[src/rtl/seq_mult_hs.sv]
// Sequential shift-add multiplier: one multiplier bit per clock, start/busy/done
// handshake, signed/unsigned mode, early exit once the remaining multiplier bits are zero.
module seq_mult_hs #(
  parameter  int WIDTH = 8,
  localparam int CW    = $clog2(WIDTH + 1)
) (
  input  logic                 clk,
  input  logic                 rst,
  input  logic                 start,
  input  logic                 sgn,
  input  logic [WIDTH-1:0]     a,
  input  logic [WIDTH-1:0]     b,
  output logic                 busy,
  output logic                 done,
  output logic [2*WIDTH-1:0]   y,
  output logic [CW-1:0]        cnt
);

  typedef enum logic {
    IDLE = 1'b0,
    RUN  = 1'b1
  } state_t;

  state_t               state, state_nxt;
  logic [2*WIDTH-1:0]   ra, ra_nxt;
  logic [WIDTH-1:0]     rb, rb_nxt;
  logic [2*WIDTH-1:0]   ry, ry_nxt;
  logic                 neg, neg_nxt;
  logic                 done_nxt;
  logic [2*WIDTH-1:0]   y_nxt;
  logic [CW-1:0]        cnt_nxt;
  logic [WIDTH-1:0]     mag_a, mag_b;

  // Negating the most negative value wraps back to 2^(WIDTH-1), which is
  // exactly its magnitude when read as unsigned.
  always_comb begin
    mag_a = (sgn && a[WIDTH-1]) ? (-a) : a;
    mag_b = (sgn && b[WIDTH-1]) ? (-b) : b;
  end

  always_comb begin
    state_nxt = state;
    ra_nxt    = ra;
    rb_nxt    = rb;
    ry_nxt    = ry;
    neg_nxt   = neg;
    done_nxt  = 1'b0;
    y_nxt     = y;
    cnt_nxt   = cnt;
    unique case (state)
      IDLE: begin
        if (start) begin
          ra_nxt    = {{WIDTH{1'b0}}, mag_a};
          rb_nxt    = mag_b;
          ry_nxt    = '0;
          cnt_nxt   = '0;
          neg_nxt   = sgn & (a[WIDTH-1] ^ b[WIDTH-1]);
          state_nxt = RUN;
        end
      end
      RUN: begin
        if (rb != '0) begin
          if (rb[0]) ry_nxt = ry + ra;
          ra_nxt  = ra << 1;
          rb_nxt  = rb >> 1;
          cnt_nxt = cnt + CW'(1);
        end else begin
          y_nxt     = neg ? (-ry) : ry;
          done_nxt  = 1'b1;
          state_nxt = IDLE;
        end
      end
      default: state_nxt = IDLE;
    endcase
  end

  always_ff @(posedge clk or negedge rst) begin
    if (!rst) begin
      state <= IDLE;
      ra    <= '0;
      rb    <= '0;
      ry    <= '0;
      neg   <= 1'b0;
      done  <= 1'b0;
      y     <= '0;
      cnt   <= '0;
    end else begin
      state <= state_nxt;
      ra    <= ra_nxt;
      rb    <= rb_nxt;
      ry    <= ry_nxt;
      neg   <= neg_nxt;
      done  <= done_nxt;
      y     <= y_nxt;
      cnt   <= cnt_nxt;
    end
  end

  always_comb busy = (state == RUN);

endmodule

[config.mk]
export PLATFORM = ihp-sg13g2
export DESIGN_NAME = seq_mult_hs
export DESIGN_NICKNAME = d
export VERILOG_FILES = /design/src/rtl/seq_mult_hs.sv
export SDC_FILE = /design/constraint.sdc
export NUM_CORES = 1
export LEC_CHECK = 0
export BUFFER_PORTS_ARGS = -buffer_cell sg13g2_buf_2
export CORE_MARGIN = 20
export CORE_UTILIZATION = 30
export DETAILED_ROUTE_END_ITERATION = 8
export GPL_TIMING_DRIVEN = 0
export PLACE_DENSITY = 0.5
export SKIP_CTS_REPAIR_TIMING = 1
export SYNTH_ARGS = -nofsm -noshare
export SYNTH_HDL_FRONTEND = slang
export SYNTH_SLANG_ARGS = --single-unit
[constraint.sdc]
create_clock -name clk -period 2.6 [get_ports clk]
set_clock_uncertainty 0.15 [all_clocks]
set_input_delay 0.13 -clock clk [delete_from_list [all_inputs] [get_ports clk]]
set_output_delay 0.13 -clock clk [all_outputs]
set_load 0.005 [all_outputs]
==> flow_metrics.tcl <==
set metrics [dict create \
    post_place_setup_slack_ns 0.426 \
    clockBufferDepth 2 \
    drv_fanout 1 \
    synth-main-ff-cell "dfrbpq_1" \
    cp_slowest_stage_delay_ns 0.30 \
    power_mw 5.01 \
    timing.critical_path.max_delay_family "simple AND/OR/NAND/NOR gates" \
    antennaDiodeCount 0 \
    clkSinkCount 63 \
    cts.root.buffer_cell "buf_8" \
    nWellTaps 0 \
    achievable-frequency_ghz 0.452 \
    cp_max_fo 8 \
    final_layout_size_suffix_gt1_frac 0.136 \
    worstRegToRegCells 12 \
    synth.net_count 512 \
    tritoncts.num_buffers 17 \
    max_slew.worst_pin.slew_ns 0.291 \
    placed_area_sq_um 7900 \
    synth_cells 492 \
    drt_pass1_iterations 4 \
    power.internal_mw 3.58 \
    min_delay_worst_endpoint "neg$_DFFE_PN0P_" \
    cts_tree "done" \
    failed_checks "hold timing, fanout limit" \
    netlist_top_cells_area "dfrbpq_1 42%, o21ai_1 6.8%, xnor2_1 5.4%, a21oi_1 5.2%, nand2_1 4.6%" \
    netlist-cell-type-count 33 \
    most-common-layout-cells "63 x dfrbpq_1, 61 x buf_1, 55 x o21ai_1, 53 x buf_2, 46 x nand2_1" \
    synth.cell_area_sq_um 7300 \
    die_area_sq_um 38400 \
    cellPowerDensity_nw_per_um2 572 \
    postSynthRegisterBits 63 \
    final_min_period_over_clock_period 0.852 \
    gp_congestion 0.505 \
    wire_length_of_the_first_global_routing_pass_mm 22.7 \
    yosysSeqAreaShare 0.423 \
    path_cells "buf_4 > buf_1 > xor2_1 > nand4_1 > nor2b_1 > a21oi_1 > a221oi_1 > or4_1 > nand4_1 > and3_1 > or4_1 > nand3_1" \
    globalRoute.totalOverflow 0 \
    tns_ns 0 \
    setup.worst_path.start_class "register" \
    startpoint_of_the_most_critical_register_to_register_path "ry[5]$_DFFE_PN0P_" \
    grt_start_max_net_pins 17 \
    post_drt_via_cell_ratio 6.04 \
    wire_per_inst_um 24.1 \
    worstSkewPairLatency_ns 0.29 \
    floorplan.io_pins 42 \
    floorplan.initialDensity 0.310 \
    route.final.wire_length_mm 14.2 \
    drt-initial-drc-count 169 \
    fillers 1532 \
    synth.top_cell.area_share 0.423 \
    grt_util_all_layers 0.0513 \
    numPortBuffers 39 \
    floorplan.die.height_um 196 \
    fin_hold_ws_ns -0.0159 \
    slew_headroom 0.884 \
    rsz0062_at_grt "no" \
    finalHoldViolations 1 \
    synth_area_per_cell_sq_um 14.8 \
    worst_min_delay_path_class "input pin to register" \
    yosysWarnings 1 \
    critical_path_data_arrival_time_ns 2.24 \
    ir_worst_vdd_v 0.00551 \
    worst-r2r-setup-slack_ns 0.39 \
    finish.net_count 611 \
    worst_r2r_endpoint "ry[15]$_DFFE_PN0P_" \
    drv_cap 0 \
    clock_input_transition_at_the_sequential_cells_of_the_worst_setup_and_hold_paths_ns 0.03 \
    postRouteAntennaNets 0 \
    antenna_found_initial 0 \
    drc 0 \
    slowest_stage "a221oi_1" \
    fraction_of_the_core_area_covered_by_cells_at_the_end_of_the_flow 0.373 \
    timing.critical_path.required_ns 2.63 \
    clock_power_frac 0.253 \
    dpl.hpwl_mm 11.3 \
    grt_pass1_vias 3553 \
    worst_hold_startpoint "sgn" \
    total_core_area_sq_um 23500 \
    pwr-share-seq 0.400 \
    net-switching-power_mw 1.43 \
    setup.worst_path.end_class "register" \
    worst-path-buf-inv 2 \
    area_growth_syn_to_layout_pct 20.1 \
    finalSetupViolations 0 \
    cellLeakagePower_nw 967 \
    holdPathStages 3 \
    mostFrequentLayoutCell "dfrbpq_1" \
    synth_top_area_cell "dfrbpq_1" \
    worst-setup-path-type "register to register" \
    row_count 40 \
    setup_ws_ns 0.386 \
    stdcell_area_sq_um 8770 \
    final_period_minus_worst_setup_slack_ns 2.21 \
    cts_htree_levels 4 \
    combPwrFrac 0.347 \
    switching_share 0.286 \
    timing.final.max_slew_violations 0 \
    via_count 3561 \
    die_x_um 196 \
    status "finished, violations left" \
]
[flip-flops by register name (all words and copies together), names as in the netlist]
signal / flops
cnt: 4
neg: 1
rb: 8
y: 16
done: 1
ry: 16
busy: 1
ra: 16
[worst min-delay path, stage by stage]
cell and delay, ns:
buf_1 0.12, nand3_1 0.09, o21ai_1 0.05
[how the worst max path moves through the flow]
stage,to,slack [ns],cells past startpoint,start
after global routing,ry[15]$_DFFE_PN0P_,0.13,13,ry[2]$_DFFE_PN0P_
after CTS,ry[15]$_DFFE_PN0P_,0.40,13,ry[2]$_DFFE_PN0P_
after floorplan,ry[15]$_DFFE_PN0P_,0.70,12,ry[0]$_DFFE_PN0P_
after global placement,ry[15]$_DFFE_PN0P_,0.52,11,ra[0]$_DFFE_PN0P_
final,ry[15]$_DFFE_PN0P_,0.39,12,ry[5]$_DFFE_PN0P_
after detailed placement,ry[15]$_DFFE_PN0P_,0.43,13,ry[2]$_DFFE_PN0P_
[through the flow]
stage / instances / hold slack [ns]
3_3_place_gp: 531 / 0.139
4_1_cts: 583 / -0.127
5_1_grt: 590 / 0.00937
2_1_floorplan: 492 / 0.0770
3_5_place_dp: 565 / 0.143
6_report: 590 / -0.0159
[power groups by stage]
stage               Sequential [mW]  Clock (mW)  Combinational, mW
floorplan                      1.99           0               1.23
global placement               2.02           0               1.64
detailed placement             2.02           0               1.74
CTS                            2.01        1.30               1.75
global route                   2.04        1.34               1.96
finish                         2.01        1.27               1.74
[layout make-up]
| type | count | area (sq um) | area share |
|---|---|---|---|
| Sequential cell | 63 | 3090 | 0.352 |
| Clock inverter | 1 | 5.44 | 0.000621 |
| Inverter | 22 | 120 | 0.0137 |
| Buffer | 47 | 419 | 0.0478 |
| Clock buffer | 17 | 749 | 0.0855 |
| Multi-Input combinational cell | 360 | 3670 | 0.419 |
| Timing Repair Buffer | 80 | 715 | 0.0815 |
[layer usage]
| layer | up-vias | wire (um) | GRT usage |
|---|---|---|---|
| Metal1 | 1909 | - | - |
| Metal4 | 0 | 313 | 0.000459 |
| Metal3 | 58 | 6680 | 0.0874 |
| Metal5 | - | 0 | 0 |
| Metal2 | 1594 | 7250 | 0.121 |
[kinds of logic (layout without fill, tap and decap cells)]
logic type	Yosys count	in the layout	share of synthesized area
DFF	63	63	0.423
AOI/OAI and AO/OA	125	125	0.167
muxes	12	12	0.0298
and+or+nand+nor	177	177	0.215
buffers and inverters	69	167	0.0738
xor gates and xnor gates	46	46	0.0915
[cell usage after synthesis (all sizes together), types with 9 or more instances]
cell type,n
inv,22
buf,47
nor2,41
a21o,13
or2,9
nand3,14
o21ai,55
nand2b,12
nand2,47
a22oi,12
a21oi,42
mux2,12
xor2,19
nor2b,11
xnor2,27
dfrbpq,63
No activity file was read; power rests on OpenSTA's default activity.
